===== config.mk =====
export PLATFORM = asap7
export DESIGN_NAME = sec32_encoder_stream
export DESIGN_NICKNAME = d
export VERILOG_FILES = /design/src/rtl/sec32_pkg.sv /design/src/rtl/sec32_parity_slice.sv /design/src/rtl/sec32_encoder_stream.sv
export SDC_FILE = /design/constraint.sdc
export NUM_CORES = 1
export LEC_CHECK = 0
export BUFFER_PORTS_ARGS = -buffer_cell BUFx2_ASAP7_75t_R
export CELL_PAD_IN_SITES_DETAIL_PLACEMENT = 0
export CELL_PAD_IN_SITES_GLOBAL_PLACEMENT = 1
export CORE_MARGIN = 1
export CORE_UTILIZATION = 52
export CORNER = BC
export CTS_BUF_LIST = BUFx8_ASAP7_75t_R
export DETAILED_ROUTE_END_ITERATION = 12
export GPL_TIMING_DRIVEN = 0
export PLACE_DENSITY = 0.95
export SYNTH_ARGS = -nofsm -noshare
export SYNTH_HDL_FRONTEND = slang
export SYNTH_SLANG_ARGS = --single-unit

===== constraint.sdc =====
# times in ps, capacitances in fF
create_clock -name clk -period 420 [get_ports clk]
set_input_delay 42 -clock clk [delete_from_list [all_inputs] [get_ports clk]]
set_output_delay 42 -clock clk [all_outputs]
set_load 10 [all_outputs]

===== src/rtl/sec32_pkg.sv =====
// Shared definitions for the 32-bit SEC code: widths, check-group masks,
// a reference check-bit function and the fault-injection state type.
package sec32_pkg;

    localparam int DATA_W = 32;
    localparam int CHK_W  = 8;
    localparam int CW_W   = DATA_W + CHK_W;

    // Check bit i is the even parity of (data & CHK_MASK[i]); each group has 12 bits.
    localparam logic [CHK_W-1:0][DATA_W-1:0] CHK_MASK = {
        32'h8888_F0F0,  // c7
        32'h4444_0F0F,  // c6
        32'h2222_FF00,  // c5
        32'h1111_00FF,  // c4
        32'hF0F0_8888,  // c3
        32'h0F0F_4444,  // c2
        32'hFF00_2222,  // c1
        32'h00FF_1111   // c0
    };

    // Lower half of the word feeds the first-stage partial parities.
    localparam logic [DATA_W-1:0] LO_HALF_MASK = 32'h0000_FFFF;

    typedef enum logic {
        INJ_IDLE,
        INJ_ARMED
    } inj_state_t;

    function automatic logic [CHK_W-1:0] sec32_check(input logic [DATA_W-1:0] data);
        logic [CHK_W-1:0] chk;
        chk = '0;
        for (int i = 0; i < CHK_W; i++) begin
            chk[i] = ^(data & CHK_MASK[i]);
        end
        return chk;
    endfunction

endpackage


===== src/rtl/sec32_parity_slice.sv =====
// Combinational first-stage partial parities: the lower-half contribution of
// every check group (4-bit slice terms for c0..c3, 8-bit block terms for c4..c7).
module sec32_parity_slice
    import sec32_pkg::*;
(
    input  logic [DATA_W-1:0] data,
    output logic [CHK_W-1:0]  partial
);

    generate
        for (genvar gi = 0; gi < CHK_W; gi++) begin : g_partial
            assign partial[gi] = ^(data & CHK_MASK[gi] & LO_HALF_MASK);
        end
    endgenerate

endmodule


===== src/rtl/sec32_encoder_stream.sv =====
// Two-stage backpressured SEC encoder: S1 holds data + lower-half partials,
// S2 folds in the upper half, applies any pending one-shot fault and drives out_*.
module sec32_encoder_stream
    import sec32_pkg::*;
#(
    parameter int CNT_W = 16
) (
    input  logic                clk,
    input  logic                rst_n,
    input  logic                in_valid,
    output logic                in_ready,
    input  logic [DATA_W-1:0]   in_data,
    output logic                out_valid,
    input  logic                out_ready,
    output logic [DATA_W-1:0]   out_data,
    output logic [CHK_W-1:0]    out_check,
    output logic                out_en,
    input  logic                inj_arm,
    input  logic [5:0]          inj_pos,
    output logic                inj_armed,
    output logic [CNT_W-1:0]    word_cnt,
    output logic [CNT_W-1:0]    inj_cnt
);

    localparam logic [5:0] INJ_POS_MAX = 6'(CW_W - 1);

    logic                s1_valid_reg;
    logic [DATA_W-1:0]   s1_data_reg;
    logic [CHK_W-1:0]    s1_part_reg;
    logic                s2_valid_reg;
    logic [DATA_W-1:0]   s2_data_reg;
    logic [CHK_W-1:0]    s2_check_reg;

    inj_state_t          inj_state_reg;
    logic [5:0]          inj_pos_reg;
    logic [CNT_W-1:0]    word_cnt_reg;
    logic [CNT_W-1:0]    inj_cnt_reg;

    logic                s1_adv;
    logic                s2_adv;
    logic                s1_load;
    logic                s2_load;
    logic                arm_ok;
    logic                inj_fire;
    logic                out_xfer;
    logic [CHK_W-1:0]    in_part;
    logic [CHK_W-1:0]    hi_term;
    logic [CHK_W-1:0]    check_next;
    logic [CW_W-1:0]     flip_next;
    logic [DATA_W-1:0]   data_next;

    // Handshake: each stage advances when empty or when the one after it drains.
    assign s2_adv   = ~s2_valid_reg | out_ready;
    assign s1_adv   = ~s1_valid_reg | s2_adv;
    assign in_ready = s1_adv;
    assign s1_load  = in_valid & s1_adv;
    assign s2_load  = s1_valid_reg & s2_adv;
    assign out_xfer = s2_valid_reg & out_ready;

    assign arm_ok   = inj_arm & (inj_pos <= INJ_POS_MAX);
    assign inj_fire = s2_load & (inj_state_reg == INJ_ARMED);

    sec32_parity_slice u_parity_slice (
        .data    (in_data),
        .partial (in_part)
    );

    generate
        for (genvar gi = 0; gi < CHK_W; gi++) begin : g_hi_term
            assign hi_term[gi] = ^(s1_data_reg & CHK_MASK[gi] & ~LO_HALF_MASK);
        end
    endgenerate

    assign check_next = s1_part_reg ^ hi_term;

    always_comb begin
        flip_next = '0;
        if (inj_state_reg == INJ_ARMED) begin
            flip_next[inj_pos_reg] = 1'b1;
        end
    end

    assign data_next = s1_data_reg ^ flip_next[DATA_W-1:0];

    always_ff @(posedge clk or negedge rst_n) begin
        if (!rst_n) begin
            s1_valid_reg <= 1'b0;
            s1_data_reg  <= '0;
            s1_part_reg  <= '0;
        end else if (s1_adv) begin
            s1_valid_reg <= in_valid;
            if (s1_load) begin
                s1_data_reg <= in_data;
                s1_part_reg <= in_part;
            end
        end
    end

    always_ff @(posedge clk or negedge rst_n) begin
        if (!rst_n) begin
            s2_valid_reg <= 1'b0;
            s2_data_reg  <= '0;
            s2_check_reg <= '0;
        end else if (s2_adv) begin
            s2_valid_reg <= s1_valid_reg;
            if (s2_load) begin
                s2_data_reg  <= data_next;
                s2_check_reg <= check_next ^ flip_next[CW_W-1:DATA_W];
            end
        end
    end

    // A new arm always wins the next state; the word loaded this cycle has
    // already used the previous position via flip_next.
    always_ff @(posedge clk or negedge rst_n) begin
        if (!rst_n) begin
            inj_state_reg <= INJ_IDLE;
            inj_pos_reg   <= '0;
            inj_cnt_reg   <= '0;
        end else begin
            if (inj_fire) begin
                inj_cnt_reg <= inj_cnt_reg + 1'b1;
            end
            case (inj_state_reg)
                INJ_IDLE: begin
                    if (arm_ok) begin
                        inj_state_reg <= INJ_ARMED;
                        inj_pos_reg   <= inj_pos;
                    end
                end
                INJ_ARMED: begin
                    if (arm_ok) begin
                        inj_state_reg <= INJ_ARMED;
                        inj_pos_reg   <= inj_pos;
                    end else if (inj_fire) begin
                        inj_state_reg <= INJ_IDLE;
                    end
                end
                default: inj_state_reg <= INJ_IDLE;
            endcase
        end
    end

    always_ff @(posedge clk or negedge rst_n) begin
        if (!rst_n) begin
            word_cnt_reg <= '0;
        end else if (out_xfer) begin
            word_cnt_reg <= word_cnt_reg + 1'b1;
        end
    end

    assign out_valid = s2_valid_reg;
    assign out_en    = s2_valid_reg;
    assign out_data  = s2_data_reg;
    assign out_check = s2_check_reg;
    assign inj_armed = (inj_state_reg == INJ_ARMED);
    assign word_cnt  = word_cnt_reg;
    assign inj_cnt   = inj_cnt_reg;

endmodule

===== asap7_excerpts/config.mk =====
# From asap7/config.mk (excerpt)
# A value set with ?= is a default, which the design's own settings replace.
export DONT_USE_CELLS          = *x1p*_ASAP7* *xp*_ASAP7*
export DONT_USE_CELLS          += SDF* ICG*
export PLACE_DENSITY ?= 0.60
export MIN_ROUTING_LAYER       ?= M2
export MIN_CLK_ROUTING_LAYER   ?= M4
export MAX_ROUTING_LAYER       ?= M7

===== asap7_excerpts/tech.lef =====
# From asap7/lef/asap7_tech_1x_201209.lef (excerpt)
LAYER M1
  TYPE ROUTING ;
  DIRECTION VERTICAL ;
  PITCH 0.036 ;
  WIDTH 0.018 ;
END M1
LAYER M2
  TYPE ROUTING ;
  DIRECTION HORIZONTAL ;
  WIDTH 0.018 ;
  PITCH 0.045 0.036 ;
END M2
LAYER M3
  TYPE ROUTING ;
  DIRECTION VERTICAL ;
  PITCH 0.036 ;
  WIDTH 0.018 ;
END M3
LAYER M4
  TYPE ROUTING ;
  DIRECTION HORIZONTAL ;
  PITCH 0.048 ;
  WIDTH 0.024 ;
END M4
LAYER M5
  TYPE ROUTING ;
  DIRECTION VERTICAL ;
  PITCH 0.048 ;
  WIDTH 0.024 ;
END M5
LAYER M6
  TYPE ROUTING ;
  DIRECTION HORIZONTAL ;
  PITCH 0.064 ;
  WIDTH 0.032 ;
END M6
LAYER M7
  TYPE ROUTING ;
  DIRECTION VERTICAL ;
  PITCH 0.064 ;
  WIDTH 0.032 ;
  TYPE ROUTING ;
  DIRECTION VERTICAL ;
END M7
# From asap7/lef/asap7sc7p5t_28_R_1x_220121a.lef (excerpt)
SITE asap7sc7p5t
  CLASS CORE ;
  SIZE 0.054 BY 0.270 ;
END asap7sc7p5t

===== asap7_excerpts/setRC.tcl =====
# From asap7/setRC.tcl (excerpt)
# kohm/um and fF/um, for estimates until the routed wires are extracted.
set_layer_rc -layer M2 -resistance 4.62311E-02 -capacitance 1.84542E-01
set_layer_rc -layer M3 -resistance 3.63251E-02 -capacitance 1.53955E-01
set_layer_rc -layer M4 -resistance 2.03083E-02 -capacitance 1.89434E-01
set_layer_rc -layer M5 -resistance 1.93005E-02 -capacitance 1.71593E-01
set_layer_rc -layer M6 -resistance 1.18619E-02 -capacitance 1.76146E-01
set_layer_rc -layer M7 -resistance 1.25311E-02 -capacitance 1.47030E-01
set_wire_rc -signal -resistance 3.23151E-02 -capacitance 1.73323E-01
set_wire_rc -clock -resistance 5.13971E-02 -capacitance 1.44549E-01

===== asap7_excerpts/cells.lib =====
/* Parts of the Liberty data used for synthesis and timing (excerpt, values as in the source).
   Cells: for some kinds of gate, the type with the most instances after synthesis (run 1). It also
   covers part of the worst setup path after layout (run 1). Some of that path's arcs have their
   delay table, with only the index points near the path's slews and loads. Further tables are
   examples, with their first few index points only. All files have the units and conditions of the
   first. Everything else is left out. */
/* asap7/lib/NLDM/asap7sc7p5t_AO_RVT_FF_nldm_211120.lib.gz */
library (asap7sc7p5t_AO_RVT_FF_nldm_211120) {
  delay_model : table_lookup;
  capacitive_load_unit (1,ff);
  leakage_power_unit : "1pW";
  time_unit : "1ps";
  voltage_unit : "1V";
  nom_temperature : 0;
  nom_voltage : 0.77;
  operating_conditions (PVT_0P77V_0C) {
    process : 1;
    temperature : 0;
    voltage : 0.77;
  }
  cell (AO21x1_ASAP7_75t_R) {
    area : 0.08748;
    leakage_power () {
      value : 82.0151;
    }
    pin (Y) {
      direction : output;
      function : "(A1 * A2) + (B)";
    }
    pin (A1) {
      direction : input;
      capacitance : 0.620008;
      rise_capacitance : 0.620008;
      fall_capacitance : 0.611597;
    }
    pin (A2) {
      direction : input;
      capacitance : 0.634173;
      rise_capacitance : 0.634173;
      fall_capacitance : 0.634001;
    }
    pin (B) {
      direction : input;
      capacitance : 0.634463;
      rise_capacitance : 0.626818;
      fall_capacitance : 0.634463;
    }
  }
}
/* asap7/lib/NLDM/asap7sc7p5t_INVBUF_RVT_FF_nldm_220122.lib.gz */
library (asap7sc7p5t_INVBUF_RVT_FF_nldm_211120) {
  lu_table_template (delay_template_7x7_x1) {
    variable_1 : input_net_transition;
    variable_2 : total_output_net_capacitance;
  }
  cell (BUFx3_ASAP7_75t_R) {
    area : 0.08748;
    pin (Y) {
      direction : output;
      function : "A";
      timing () {
        related_pin : "A";
        timing_sense : positive_unate;
        timing_type : combinational;
        cell_fall (delay_template_7x7_x1) {
          index_1 ("10, 20");
          index_2 ("2.88, 5.76, 11.52");
          values ( \
            "15.4008, 18.1104, 22.91", \
            "18.4813, 21.196, 26.0084" \
          );
        }
      }
    }
    pin (A) {
      direction : input;
      capacitance : 0.693513;
      rise_capacitance : 0.693366;
      fall_capacitance : 0.693513;
    }
  }
  cell (INVx1_ASAP7_75t_R) {
    area : 0.04374;
    leakage_power () {
      value : 32.6162;
    }
    pin (Y) {
      direction : output;
      function : "!A";
    }
    pin (A) {
      direction : input;
      capacitance : 0.683716;
      rise_capacitance : 0.683678;
      fall_capacitance : 0.683716;
    }
  }
}
/* asap7/lib/NLDM/asap7sc7p5t_SIMPLE_RVT_FF_nldm_211120.lib.gz */
library (asap7sc7p5t_SIMPLE_RVT_FF_nldm_250407) {
  lu_table_template (delay_template_7x7) {
    variable_1 : input_net_transition;
    variable_2 : total_output_net_capacitance;
  }
  cell (NOR2x1_ASAP7_75t_R) {
    area : 0.08748;
    pin (Y) {
      direction : output;
      function : "(!A * !B)";
      timing () {
        related_pin : "A";
        timing_sense : negative_unate;
        timing_type : combinational;
        cell_fall (delay_template_7x7) {
          index_1 ("20, 40, 80, 160");
          index_2 ("2.88, 5.76");
          values ( \
            "16.8839, 23.7075", \
            "21.8466, 29.9675", \
            "28.4973, 39.1519", \
            "37.3514, 51.4132" \
          );
        }
      }
    }
    pin (A) {
      direction : input;
      capacitance : 1.08944;
      rise_capacitance : 1.05275;
      fall_capacitance : 1.08944;
    }
    pin (B) {
      direction : input;
      capacitance : 1.10419;
      rise_capacitance : 1.10419;
      fall_capacitance : 1.10223;
    }
  }
  cell (OR4x1_ASAP7_75t_R) {
    area : 0.10206;
    pin (Y) {
      direction : output;
      function : "(A) + (B) + (C) + (D)";
      timing () {
        related_pin : "C";
        timing_sense : positive_unate;
        timing_type : combinational;
        cell_fall (delay_template_7x7) {
          index_1 ("5, 10, 20, 40");
          index_2 ("0.72, 1.44, 2.88, 5.76, 11.52");
          values ( \
            "25.011, 27.8934, 32.5978, 40.5182, 54.6336", \
            "25.9044, 28.7735, 33.4832, 41.4054, 55.5268", \
            "27.6714, 30.5369, 35.2469, 43.1719, 57.2928", \
            "30.6466, 33.6204, 38.3894, 46.3987, 60.5524" \
          );
        }
      }
      timing () {
        related_pin : "D";
        timing_sense : positive_unate;
        timing_type : combinational;
        cell_fall (delay_template_7x7) {
          index_1 ("20, 40, 80");
          index_2 ("1.44, 2.88, 5.76");
          values ( \
            "30.6621, 35.3639, 43.2724", \
            "33.0999, 37.8695, 45.8455", \
            "36.5843, 41.473, 49.6212" \
          );
        }
      }
    }
    pin (A) {
      direction : input;
      capacitance : 0.65693;
      rise_capacitance : 0.65693;
      fall_capacitance : 0.65538;
    }
    pin (B) {
      direction : input;
      capacitance : 0.613645;
      rise_capacitance : 0.602144;
      fall_capacitance : 0.613645;
    }
    pin (C) {
      direction : input;
      capacitance : 0.612334;
      rise_capacitance : 0.599666;
      fall_capacitance : 0.612334;
    }
    pin (D) {
      direction : input;
      capacitance : 0.630443;
      rise_capacitance : 0.61667;
      fall_capacitance : 0.630443;
    }
  }
  cell (XNOR2x1_ASAP7_75t_R) {
    area : 0.17496;
    pin (Y) {
      direction : output;
      function : "(A * B) + (!A * !B)";
      timing () {
        related_pin : "B";
        timing_sense : non_unate;
        timing_type : combinational;
        cell_rise (delay_template_7x7) {
          index_1 ("5, 10, 20");
          index_2 ("0.72, 1.44, 2.88");
          values ( \
            "7.48955, 9.42992, 13.1912", \
            "8.69749, 10.626, 14.3929", \
            "10.4827, 12.7339, 16.782" \
          );
        }
      }
    }
    pin (A) {
      direction : input;
      capacitance : 1.68122;
      rise_capacitance : 1.63658;
      fall_capacitance : 1.68122;
    }
    pin (B) {
      direction : input;
      capacitance : 1.69924;
      rise_capacitance : 1.68495;
      fall_capacitance : 1.69924;
    }
  }
  cell (XNOR2x2_ASAP7_75t_R) {
    area : 0.16038;
    cell_leakage_power : 154.365;
    leakage_power () {
      value : 154.365;
    }
    pin (Y) {
      direction : output;
      function : "(A * B) + (!A * !B)";
    }
    pin (A) {
      direction : input;
      capacitance : 1.08224;
      rise_capacitance : 1.07583;
      fall_capacitance : 1.08224;
    }
    pin (B) {
      direction : input;
      capacitance : 1.01434;
      rise_capacitance : 1.01434;
      fall_capacitance : 0.918217;
    }
  }
}
/* asap7/lib/NLDM/asap7sc7p5t_SEQ_RVT_FF_nldm_220123.lib */
library (asap7sc7p5t_SEQ_RVT_FF_nldm_220123) {
  lu_table_template (delay_template_7x7) {
    variable_1 : input_net_transition;
    variable_2 : total_output_net_capacitance;
  }
  power_lut_template (passive_power_template_7x1) {
    variable_1 : input_transition_time;
  }
  cell (DFFASRHQNx1_ASAP7_75t_R) {
    area : 0.37908;
    leakage_power () {
      value : 190.671;
    }
    pin (QN) {
      direction : output;
      function : "IQN";
      timing () {
        related_pin : "CLK";
        timing_sense : non_unate;
        timing_type : rising_edge;
        cell_rise (delay_template_7x7) {
          index_1 ("5, 10, 20");
          index_2 ("1.44, 2.88, 5.76");
          values ( \
            "40.4758, 46.3054, 55.9834", \
            "42.001, 47.8334, 57.5094", \
            "44.7092, 50.5411, 60.2201" \
          );
        }
      }
    }
    pin (CLK) {
      direction : input;
      capacitance : 0.503152;
      rise_capacitance : 0.503152;
      fall_capacitance : 0.502958;
      internal_power () {
        when : "(!D * !RESETN * !SETN * !QN)";
        rise_power (passive_power_template_7x1) {
          index_1 ("5, 10, 20");
          values ( \
            "0.3345, 0.32966, 0.324972" \
          );
        }
      }
    }
    pin (D) {
      direction : input;
      capacitance : 0.623429;
      rise_capacitance : 0.623429;
      fall_capacitance : 0.620511;
    }
    pin (RESETN) {
      direction : input;
      capacitance : 0.802909;
      rise_capacitance : 0.802909;
      fall_capacitance : 0.800303;
    }
    pin (SETN) {
      direction : input;
      capacitance : 1.16446;
      rise_capacitance : 1.16211;
      fall_capacitance : 1.16446;
    }
    ff (IQN,IQNN) {
      clear : "!SETN";
      clocked_on : "CLK";
      next_state : "!D";
      preset : "!RESETN";
    }
  }
}

* Yosys cells after proc, flatten, opt, wreduce, memory -nomap -nowiden
Index checks and enable logic that the tools add are counted.
** Operators by class
- Order comparisons :: 3
- $add $sub $neg :: 2
- Bitwise operators :: 13
- Multiplexer cells :: 8
- Reduce and logical (&&, ||, !) cells :: 19
** Operator list (number)
- XOR reduction 32 bit :: 16
- 2-to-1 mux 40 bit :: 1
- adder 16 x 1 -> 16 bit (second input constant) :: 2
- XOR 32 bit :: 1
- XOR 8 bit :: 2
- less-than comparator 6 x 7 -> 1 bit (second input constant) :: 1
- demux 1 bit (select 6 bit) :: 1
- >= comparator 6 x 1 -> 1 bit (second input constant) :: 1
- <= comparator 6 bit (second input constant) :: 1
- 2-to-1 mux 6 bit :: 1
- AND 1 bit :: 5
- 2-to-1 mux 1 bit :: 4
- AND reduction 2 bit :: 2
- NOT 1 bit :: 3
- bitwise OR 1 bit :: 2
- one-hot mux 1 bit (2 select lines) :: 1
- logical AND 1 bit :: 1
** Storage, ports and cells
- Word-level logic and storage cells :: 55
- Register bits :: 121
- Output and inout bits :: 76
- Bits of input ports :: 43

* Logic depth before layout (Yosys ltp)
Gate-level depths: netlist (run 1).
- Depth in word-level cells :: 7
- Mapped depth :: 8
- Gate-level depth less buffers :: 5

* Cells and area by module
From an unflattened synthesis (run 1), not the netlist that was laid out.
** Second synthesis, totals
- Cell total of the unflattened synthesis :: 653
- Area, all modules :: 99.057 sq um
** Modules (own cells, without submodules)
- sec32_encoder_stream :: times used 1, cells each 625, area an instance 94.333 sq um, seq. area each 45.869 sq um
- sec32_parity_slice :: times used 1, cells each 28, area an instance 4.724 sq um, seq. area each 0.000 sq um

* Least setup slack after synthesis (run 1)
Ideal clock, no wire load.
- Path type :: flip-flop to flip-flop
- From :: register inj_state_reg, in the netlist inj_armed
- To :: register s2_data_reg[28], in the netlist out_data[28]
- Clock period less this slack :: 223.3 ps
- Setup time :: 14.7 ps
- Arrival time :: 208.6 ps
- Data required time :: 405.3 ps
- Path slack :: 196.7 ps
- Buffers on the path :: 1
- Cell stages (with the launch flop) :: 7
- Cells stage by stage :: DFFASRHQNx1 -> BUFx2 -> INVx1 -> AND4x1 -> AND4x1 -> XNOR2x2 -> AO21x1
** On the way
- Longest elaborated chain between the ends :: 2
** RTL lines
- start, declared :: RTL line sec32_encoder_stream.sv:34 : inj_state_t inj_state_reg;
- start signal, assigned :: RTL line sec32_encoder_stream.sv:117 : inj_state_reg <= INJ_IDLE;
- start signal, assigned :: RTL line sec32_encoder_stream.sv:127 : inj_state_reg <= INJ_ARMED;
- start signal, assigned :: RTL line sec32_encoder_stream.sv:133 : inj_state_reg <= INJ_ARMED;
- 2-to-1 mux 40 bit :: RTL line sec32_encoder_stream.sv:78 : if (inj_state_reg == INJ_ARMED) begin
- XOR 32 bit :: RTL line sec32_encoder_stream.sv:83 : assign data_next = s1_data_reg ^ flip_next[DATA_W-1:0];
- end signal, assigned :: RTL line sec32_encoder_stream.sv:107 : s2_data_reg <= data_next;
- end, declared :: RTL line sec32_encoder_stream.sv:31 : logic [DATA_W-1:0] s2_data_reg;
No other way between the ends.
A chain may end at the register's enable or synchronous reset.

* Final worst setup path (run 1)
- From :: register s2_valid_reg, in the netlist out_en
- To :: register inj_cnt_reg[15], in the netlist inj_cnt[15]
** On the way
- Longest elaborated chain between the ends :: 4
** RTL lines
- start, declared :: RTL line sec32_encoder_stream.sv:30 : logic s2_valid_reg;
- start signal, assigned :: RTL line sec32_encoder_stream.sv:105 : s2_valid_reg <= s1_valid_reg;
- NOT 1 bit :: RTL line sec32_encoder_stream.sv:53 : assign s2_adv = ~s2_valid_reg | out_ready;
- bitwise OR 1 bit :: RTL line sec32_encoder_stream.sv:53
- AND 1 bit :: RTL line sec32_encoder_stream.sv:57 : assign s2_load = s1_valid_reg & s2_adv;
- AND 1 bit :: RTL line sec32_encoder_stream.sv:61 : assign inj_fire = s2_load & (inj_state_reg == INJ_ARMED);
- end signal, assigned :: RTL line sec32_encoder_stream.sv:122 : inj_cnt_reg <= inj_cnt_reg + 1'b1;
- end, declared :: RTL line sec32_encoder_stream.sv:37 : logic [CNT_W-1:0] inj_cnt_reg;
No other way between the ends.

* Use of the excerpt's cells after synthesis (run 1)
** Instances and area
- DFFASRHQNx1 :: number 121, area 45.869 sq um
- XNOR2x2 :: number 99, area 15.878 sq um
- INVx1 :: number 82, area 3.587 sq um
- AO21x1 :: number 79, area 6.911 sq um
- NOR2x1 :: number 48, area 4.199 sq um
- OR4x1 :: number 15, area 1.531 sq um
- XNOR2x1 :: number 3, area 0.525 sq um
- BUFx3 :: number 1, area 0.087 sq um
- types not in the excerpt (17) :: number 205, area 20.427 sq um
- all cells :: number 653, area 99.013 sq um

* Worst setup path after layout (run 1), arc by arc
Extracted parasitics: loads include the wires, and delays are computed at the effective capacitance, not at the whole load.
** Start of the path
- Path type :: flip-flop to flip-flop
- Clock arrival at the launching flip-flop :: 45.5 ps
** Arc by arc
- DFFASRHQNx1 :: pins CLK to QN, edge in and out rise to rise, wire delay to the input 0.0 ps, input transition 10.4 ps, fanout 6, load 5.52 fF, cell delay 56.6 ps
- NOR2x1 :: pins A to Y, edge in and out rise to fall, wire delay to the input 0.5 ps, input transition 43.6 ps, fanout 5, load 4.00 fF, cell delay 25.5 ps
- OR4x1 :: pins C to Y, edge in and out fall to fall, wire delay to the input 0.2 ps, input transition 31.8 ps, fanout 1, load 0.93 fF, cell delay 30.3 ps
- BUFx3 :: pins A to Y, edge in and out fall to fall, wire delay to the input 0.1 ps, input transition 11.3 ps, fanout 8, load 7.06 fF, cell delay 19.2 ps
- OR4x1 :: pins C to Y, edge in and out fall to fall, wire delay to the input 0.7 ps, input transition 15.9 ps, fanout 5, load 5.08 fF, cell delay 40.0 ps
- OR4x1 :: pins D to Y, edge in and out fall to fall, wire delay to the input 1.0 ps, input transition 33.7 ps, fanout 2, load 2.41 fF, cell delay 35.5 ps
- XNOR2x1 :: pins B to Y, edge in and out fall to rise, wire delay to the input 0.2 ps, input transition 19.2 ps, fanout 1, load 0.70 fF, cell delay 10.3 ps
** End of the path
- Arrival time :: 265.6 ps
- Data required time :: 451.0 ps
- Path slack :: 185.4 ps

==> results.yml, run 1 <==
placement:
  dpl.hpwl_um: 1490
  place_congestion: 0.578
  postPlaceCellArea_um2: 116
  io_buffers: 118
run:
  cap_viol_max_count: 0
sta:
  worst_pin_slew_ps: 90.2
  relSlewSlack: 0.718
  max_freq_mhz: 4260
  fin_worst_skew_ps: 3.30
  final.setup.tns_ps: 0
  rsz0062_at_grt: "false"
  hold_ws_ps: 6.31
  maxSlewViolCount: 0
  setup_viol: 0
  fin_crit_ps: 235
  hold_viol_final: 0
  post-route-period-util: 0.559
yosys:
  synth_comb_area_leader: "XOR/XNOR gates"
  synth.avg_cell_area_um2: 0.152
  synth-simple-area-share: 0.181
  synthTopCellsByArea: "DFFASRHQNx1, XNOR2x2, AO21x1, AND2x2, NOR2x1"
  synth_compound_area_frac: 0.0957
  synth_seq_cells: 121
  syn_area_um2: 99.0
  yosysTopAreaCell: "DFFASRHQNx1"
  ys_seq_area_frac: 0.463
  synthArstFlopShare: 1.00
  synth_ff_type: "DFFASRHQNx1"
  synthXorXnorAreaFrac: 0.203
  synthCells: 653
  ys_warn_count: 1
  synth-adder-area-share: 0
  yosysUniqueCellTypes: 25
  synth_top_area_frac: 0.463
routing:
  drt_wl_total_um: 1900
  avgRoutedWirePerCell_um: 1.85
  drc: 0
  first_pass_iters: 4
  ant_nets: 0
  drt-initial-drc-count: 127
  vias: 6416
  vias_per_cell: 6.26
die:
  num_io_pins: 119
  core-area_um2: 186
  start_util: 0.533
  dieArea_um2: 250
  die_h_um: 15.8
  num_rows: 50
  die_x_um: 15.8
final_layout:
  drive_gt1_frac: 0.418
  stdcell_area_um2: 121
  fillCellCount: 1024
  nets: 956
  n_antenna_cell: 0
  areaGrowthSynthToFinish_pct: 22.1
setup_path:
  start_kind: "register"
  crit_path_start: "out_en"
  regToRegStartpoint: "out_en"
  worstSetupEndpointType: "register"
  crit_type: "register to register"
  critPathSlowestCell: "DFFASRHQNx1"
  crit_chain: "NOR2x1 -> OR4x1 -> BUFx3 -> OR4x1 -> OR4x1 -> XNOR2x1"
  crit_top_cell: "OR4x1"
  cpPeakStageDelay_ps: 57
  worst-path-buf-inv: 1
  cp.arrival_ps: 266
  cp.required_ps: 451
  crit_fanout: 8
  critPathTopFamily: "simple AND/OR/NAND/NOR gates"
clock_tree:
  cts_buffer_depth: 2
  ctsHtreeMaxLevel: 4
  cts_tree: "built"
  clk_latency_ps: 47
  numCtsBuffers: 17
  cts_resized: 0
  cts_root_buf: "BUFx8"
  clock_sinks: 121
  clkTransAtPathRegs_ps: 13
grt:
  grtUsageTotal: 0.0962
  grt_pass1_wl_um: 3030
  grt_overflow_total: 0
  grt_max_degree: 60
  grt_pass1_vias: 6085
power:
  power_mw: 1.95
  leakage_nw: 64.6
  power.density_nw_per_um2: 16200
  peakVddDrop_mv: 4.27
outcome:
  status: "completed"
hold_path:
  min_from: "in_data[26]"
  holdCritPathClass: "input port to register"
[cell usage in the layout, fill, tap and decap left out, types with 13 or more instances in the layout]
cell type    netlist  final
NAND2x1           13     13
XNOR2x2           99     99
NOR2x1            48     48
INVx1             82     84
OR3x1             18     18
BUFx2             27    145
OR4x1             15     15
BUFx8              0     22
XOR2x2            23     23
TIEHIx1            1    121
AND2x2            67     67
AO21x1            79     79
DFFASRHQNx1      121    121
[metrics by stage]
step,std cells,util,setup WS (ps)
2_1_floorplan,773,-,197
3_3_place_gp,991,0.623,190
3_5_place_dp,993,0.626,189
4_1_cts,1025,0.651,187
5_1_grt,1025,0.651,179
6_report,1025,0.651,185
[routing by layer]
layer	up-vias	track usage	wire length, um
M1	2458	-	-
M2	3520	0.225	679
M3	363	0.187	920
M4	75	0.0304	219
M5	0	0.0317	77
M6	0	0	0
M7	-	0	0
[power breakdown]
group	total, mW	switching [mW]	leakage [nW]	internal [mW]
logic	0.940	0.529	46.8	0.411
clock network	0.411	0.168	3.71	0.243
registers	0.603	0.0816	14.1	0.521
total	1.95	0.779	64.6	1.17
[worst register-to-register path: stages, from the launching register on]
cell         delay (ps)
DFFASRHQNx1          57
NOR2x1               26
OR4x1                30
BUFx3                19
OR4x1                41
OR4x1                36
XNOR2x1              10
[timing repair]
item / in CTS / in global routing
setup buffers: 0 / 0
hold buffers: 1 / 0
endpoints found under the hold margin: 7 / 0
[cells by family (layout without fill, tap and decap cells)]
family / Yosys count / in the layout
AO/OA/AOI/OAI: 100 / 100
XOR/XNOR: 125 / 125
buffers and inverters: 110 / 262
flip-flops: 121 / 121
other: 1 / 121
AND/OR/NAND/NOR: 196 / 196
[cell usage after synthesis, drive strengths merged (6+ instances only)]
master	instances
DFFASRHQN	121
XNOR2	102
INV	82
AO21	79
AND2	67
NOR2	48
BUF	28
XOR2	23
OR3	19
OR4	15
NAND2	13
OR2	10
OR5	9
OA21	8
OAI21	8
AND4	7
AND3	6
[final cells by class]
cell class,count,area (um^2),share of cell area
multi-input combinational,421,47.5,0.392
sequential,121,45.9,0.379
timing repair buffer,121,9.33,0.0772
tie,121,5.29,0.0438
clock buffer,22,3.85,0.0318
inverter,82,3.59,0.0297
tap,100,2.92,0.0241
buffer,28,2.06,0.0170
clock inverter,9,0.583,0.00482
[worst paths after layout]
kind | to | slack (ps) | depth (start not counted)
min in group asynchronous | inj_cnt[7] | 10 | 2
worst min register to register | inj_cnt[15] | 42 | 2
worst max-delay path | inj_cnt[15] | 185 | 6
worst max register to register | inj_cnt[15] | 185 | 6
worst min-delay path | s1_data_reg[26] | 6 | 2
max in group asynchronous | out_data[2] | 319 | 4
Note: power is estimated with default switching activity, not from simulation.
==> run 2: changes to the inputs <==
- CORE_UTILIZATION: 52 -> 43
- PLACE_DENSITY: 0.95 -> 0.85
- clock period: 420 -> 190 ps (I/O delays scaled with it)
==> results.yml, run 2 (same netlist as run 1, synthesis figures left out) <==
power:
  power.density_nw_per_um2: 33200
  peakVddDrop_mv: 12.8
  leakage_nw: 73.2
clock_tree:
  clk_latency_ps: 52
  cts_root_buf: "BUFx8"
  cts_buffer_depth: 2
  numCtsBuffers: 17
  clock_sinks: 121
  cts_tree: "built"
  clkTransAtPathRegs_ps: 11
  ctsHtreeMaxLevel: 4
die:
  die_h_um: 17.2
  num_io_pins: 119
  die_x_um: 17.2
  dieArea_um2: 295
  core-area_um2: 225
  start_util: 0.441
  num_rows: 55
final_layout:
  nets: 1066
  fin_cells: 1141
  layout.cells.most_common_list: "BUFx2, DFFASRHQNx1, TIEHIx1"
  fin_util: 0.583
  multi_input_area_um2: 47.9
  n_antenna_cell: 0
  fillCellCount: 1222
  drive_gt1_frac: 0.488
  stdcell_area_um2: 131
  areaGrowthSynthToFinish_pct: 32.1
  mostFrequentLayoutCell: "BUFx2"
  seqCellArea_um2: 45.9
sta:
  relSlewSlack: 0.650
  max_freq_mhz: 4930
  fin_worst_skew_ps: 8.08
  rsz0062_at_grt: "true"
  hold_viol_final: 0
  fin_crit_ps: 203
  setup_viol: 18
  setup_ws_ps: -13.0
  maxSlewViolCount: 0
  post-route-period-util: 1.07
  worst_pin_slew_ps: 112
routing:
  drc: 0
  ant_nets: 0
  vias: 6841
  drt-initial-drc-count: 125
  first_pass_iters: 3
  drt_wl_total_um: 2040
  avgRoutedWirePerCell_um: 1.78
  vias_per_cell: 6.00
  wl_m3_um: 971
  wl_m2_um: 827
  wl_m4_um: 171
setup_path:
  crit_chain: "BUFx3 -> NOR2x2 -> OR4x1 -> OR4x2 -> OR3x1 -> XNOR2x2"
  cp.required_ps: 222
  cp.arrival_ps: 235
  crit_fanout: 4
  worstSetupEndpointType: "register"
  worst-path-buf-inv: 1
  critPathTopFamily: "simple AND/OR/NAND/NOR gates"
  crit_type: "register to register"
  cpPeakStageDelay_ps: 45
  critPathSlowestCell: "DFFASRHQNx1"
  start_kind: "register"
outcome:
  violations: "negative setup slack"
  status: "finished with violations"
run:
  cap_viol_max_count: 0
placement:
  dp_cells: 1003
  io_buffers: 118
  place_congestion: 0.569
  postPlaceCellArea_um2: 117
  dpl.hpwl_um: 1540
grt:
  grt_max_degree: 46
  grt_pass1_vias: 6359
  grtUsageTotal: 0.0852
  grt_overflow_total: 0
  grt_pass1_wl_um: 3200
hold_path:
  holdCritPathClass: "input port to register"
## run 2: changes by cell type in the layout (fill, tap and decap cells not counted), sizes merged
cell | before | now
INV | 91 | 90
BUF | 171 | 278
## run 2: path summary, 6_finish.rpt
check / to / slack, ps / startpoint / cells after the start
max in group asynchronous: word_cnt[12] / 93 / rst_n / 5
min in group asynchronous: inj_pos_reg[0] / 1 / rst_n / 3
worst min register to register: word_cnt[15] / 42 / word_cnt[15] / 2
worst max-delay path: inj_cnt[12] / -13 / out_en / 6
worst min-delay path: s1_data_reg[10] / 0.8 / in_data[10] / 3
worst max register to register: inj_cnt[12] / -13 / out_en / 6
## run 2: worst register-to-register path, stage delays in order, from the launching register on
cell and delay, ps:
DFFASRHQNx1 45, BUFx3 19, NOR2x2 8, OR4x1 33
OR4x2 38, OR3x1 24, XNOR2x2 21
## run 2: metrics by stage
stage                     setup TNS (ps)  worst slack [ps]  total power, mW  hold slack, ps
after floorplan                     -236             -27.3             3.07            2.10
after global placement              -492             -36.0             3.42            32.0
after detailed placement            -536             -37.7             3.44            32.1
after CTS                           -257             -21.1             4.31          0.0851
after global routing                -190             -16.1             4.46           0.154
final                               -108             -13.0             4.34           0.839
## run 2: cell type report
class / count / area share
multi-input cells: 421 / 0.366
flip-flops and latches: 121 / 0.351
repair buffers: 234 / 0.142
tie cells: 121 / 0.0405
inverters: 82 / 0.0278
clock buffers: 19 / 0.0254
well taps: 110 / 0.0245
plain buffers: 25 / 0.0196
clock inverters: 8 / 0.00334
## run 2: report_power, final
part / switching (mW) / total [mW] / internal, mW
sequential: 0.182 / 1.33 / 1.15
clock: 0.353 / 0.815 / 0.462
combinational: 1.20 / 2.19 / 0.994
total: 1.73 / 4.34 / 2.61
## run 2: per-layer routing
layer	vias up	part of all wire	GRT usage
M1	2671	-	-
M2	3732	0.41	0.202
M3	376	0.48	0.165
M4	62	0.084	0.0240
M5	0	0.031	0.0285
M6	0	0	0
M7	-	0	0
## run 2: what timing repair did
action,in CTS,in global routing
pin swaps,22,28
gates cloned,1,1
setup buffers,15,17
hold buffers,68,12
endpoints found under the setup margin,81,57
resized for setup,19,18
endpoints found under the hold margin,83,12
==> run 3: changes to the inputs <==
- CORE_UTILIZATION: 43 -> 40
- PLACE_DENSITY: 0.85 -> 0.81
==> results.yml, run 3 (same netlist as run 1, synthesis figures left out) <==
hold_path:
  holdCritPathClass: "input port to register"
  holdPathStages: 3
setup_path:
  worstSetupEndpointType: "register"
  crit_type: "register to register"
  cp.arrival_ps: 238
  worst-path-buf-inv: 0
  critPathSlowestCell: "DFFASRHQNx1"
  ff2ff_path_depth: 5
  cpPeakStageDelay_ps: 52
  crit_fanout: 5
  start_kind: "register"
  critPathTopFamily: "simple AND/OR/NAND/NOR gates"
  cp.required_ps: 222
  crit_chain: "OR2x2 -> OR5x1 -> OR3x2 -> OR4x1 -> XNOR2x2"
  path_depth: 5
sta:
  hold_viol_final: 0
  relSlewSlack: 0.673
  fin_worst_skew_ps: 5.20
  setup_viol: 47
  maxSlewViolCount: 0
  rsz0062_at_grt: "true"
  post-route-period-util: 1.08
  max_freq_mhz: 4860
  setup_ws_ps: -15.7
  hold_ws_ps: 3.80
  fin_crit_ps: 206
  worst_pin_slew_ps: 105
clock_tree:
  clk_latency_ps: 49
  clkTransAtPathRegs_ps: 11
  numCtsBuffers: 17
  clock_sinks: 121
  cts_root_buf: "BUFx8"
  cts_buffer_depth: 2
  cts_tree: "built"
  ctsHtreeMaxLevel: 4
routing:
  wl_m3_um: 1060
  wl_m2_um: 833
  drt-initial-drc-count: 111
  ant_nets: 0
  vias: 6953
  drt_wl_total_um: 2120
  top_layer: "M5"
  vias_per_cell: 6.05
  wl_m4_um: 161
  first_pass_iters: 6
  drc: 0
  avgRoutedWirePerCell_um: 1.84
final_layout:
  mostFrequentLayoutCell: "BUFx2"
  n_antenna_cell: 0
  layout.cells.most_common_list: "BUFx2, DFFASRHQNx1, TIEHIx1"
  stdcell_area_um2: 134
  areaGrowthSynthToFinish_pct: 35.1
  nets: 1068
  drive_gt1_frac: 0.514
die:
  die_x_um: 17.7
  num_rows: 57
  core-area_um2: 241
  die_h_um: 17.7
  dieArea_um2: 314
  start_util: 0.411
  num_io_pins: 119
placement:
  dpl.hpwl_um: 1570
  postPlaceCellArea_um2: 117
  io_buffers: 118
  dp_slack_ps: -37.6
  place_congestion: 0.556
outcome:
  violations: "negative setup slack"
  status: "finished with violations"
grt:
  grt_pass1_wl_um: 3260
  grt_max_degree: 55
  grt_pass1_vias: 6353
  grtUsageTotal: 0.0816
  grt_overflow_total: 0
power:
  peakVddDrop_mv: 16.7
  power.density_nw_per_um2: 32800
  leakage_nw: 75.8
run:
  cap_viol_max_count: 0
-- run 3: metrics by stage --
step	TNS [ps]	util	instances	total power [mW]
floorplan	-236	-	773	3.07
global placement	-516	0.484	1005	3.43
detailed placement	-580	0.487	1007	3.44
CTS	-232	0.537	1131	4.34
global route	-484	0.555	1150	4.51
finish	-234	0.555	1150	4.39
-- run 3: worst paths after layout --
| path | slack [ps] | to | from |
|---|---|---|---|
| max | -16 | word_cnt[10] | out_en |
| max reg2reg | -16 | word_cnt[10] | out_en |
| min reg2reg | 42 | inj_cnt[15] | inj_cnt[15] |
| max in group asynchronous | 145 | out_check[2] | rst_n |
| min in group asynchronous | 7 | inj_cnt[11] | rst_n |
| min | 4 | s1_data_reg[14] | in_data[14] |
-- run 3: worst register-to-register path, stage by stage (launching register included) --
cell         delay (ps)
DFFASRHQNx1          52
OR2x2                23
OR5x1                37
OR3x2                33
OR4x1                27
XNOR2x2              21
-- run 3: cell type report --
| type | instances | area, um^2 |
|---|---|---|
| Tap cell | 114 | 3.32 |
| Clock inverter | 12 | 0.758 |
| Clock buffer | 18 | 3.15 |
| Tie cell | 121 | 5.29 |
| Sequential cell | 121 | 45.9 |
| Multi-Input combinational cell | 422 | 49.6 |
| Fill cell | 1293 | 107 |
| Timing Repair Buffer | 235 | 19.2 |
| Buffer | 25 | 2.84 |
| Inverter | 82 | 3.66 |
-- run 3: where the power goes --
part           total (mW)  switching [mW]  leakage (nW)  internal [mW]
registers            1.34           0.188          14.1           1.15
clock network       0.832           0.382          3.20          0.449
logic                2.22            1.21          58.5           1.01
total                4.39            1.78          75.8           2.61
-- run 3: what timing repair did --
item	in CTS	in global routing
gates resized for setup	25	52
cloned	1	3
pin swaps	28	30
setup buffers	23	11
hold buffers	71	7
setup endpoints to repair	80	82
hold endpoints to repair	54	7
-- run 3: metal layers --
metal	up-vias	GRT usage
M7	-	0
M6	0	0
M5	0	0.0221
M4	71	0.0265
M3	380	0.161
M2	3825	0.191
M1	2677	-
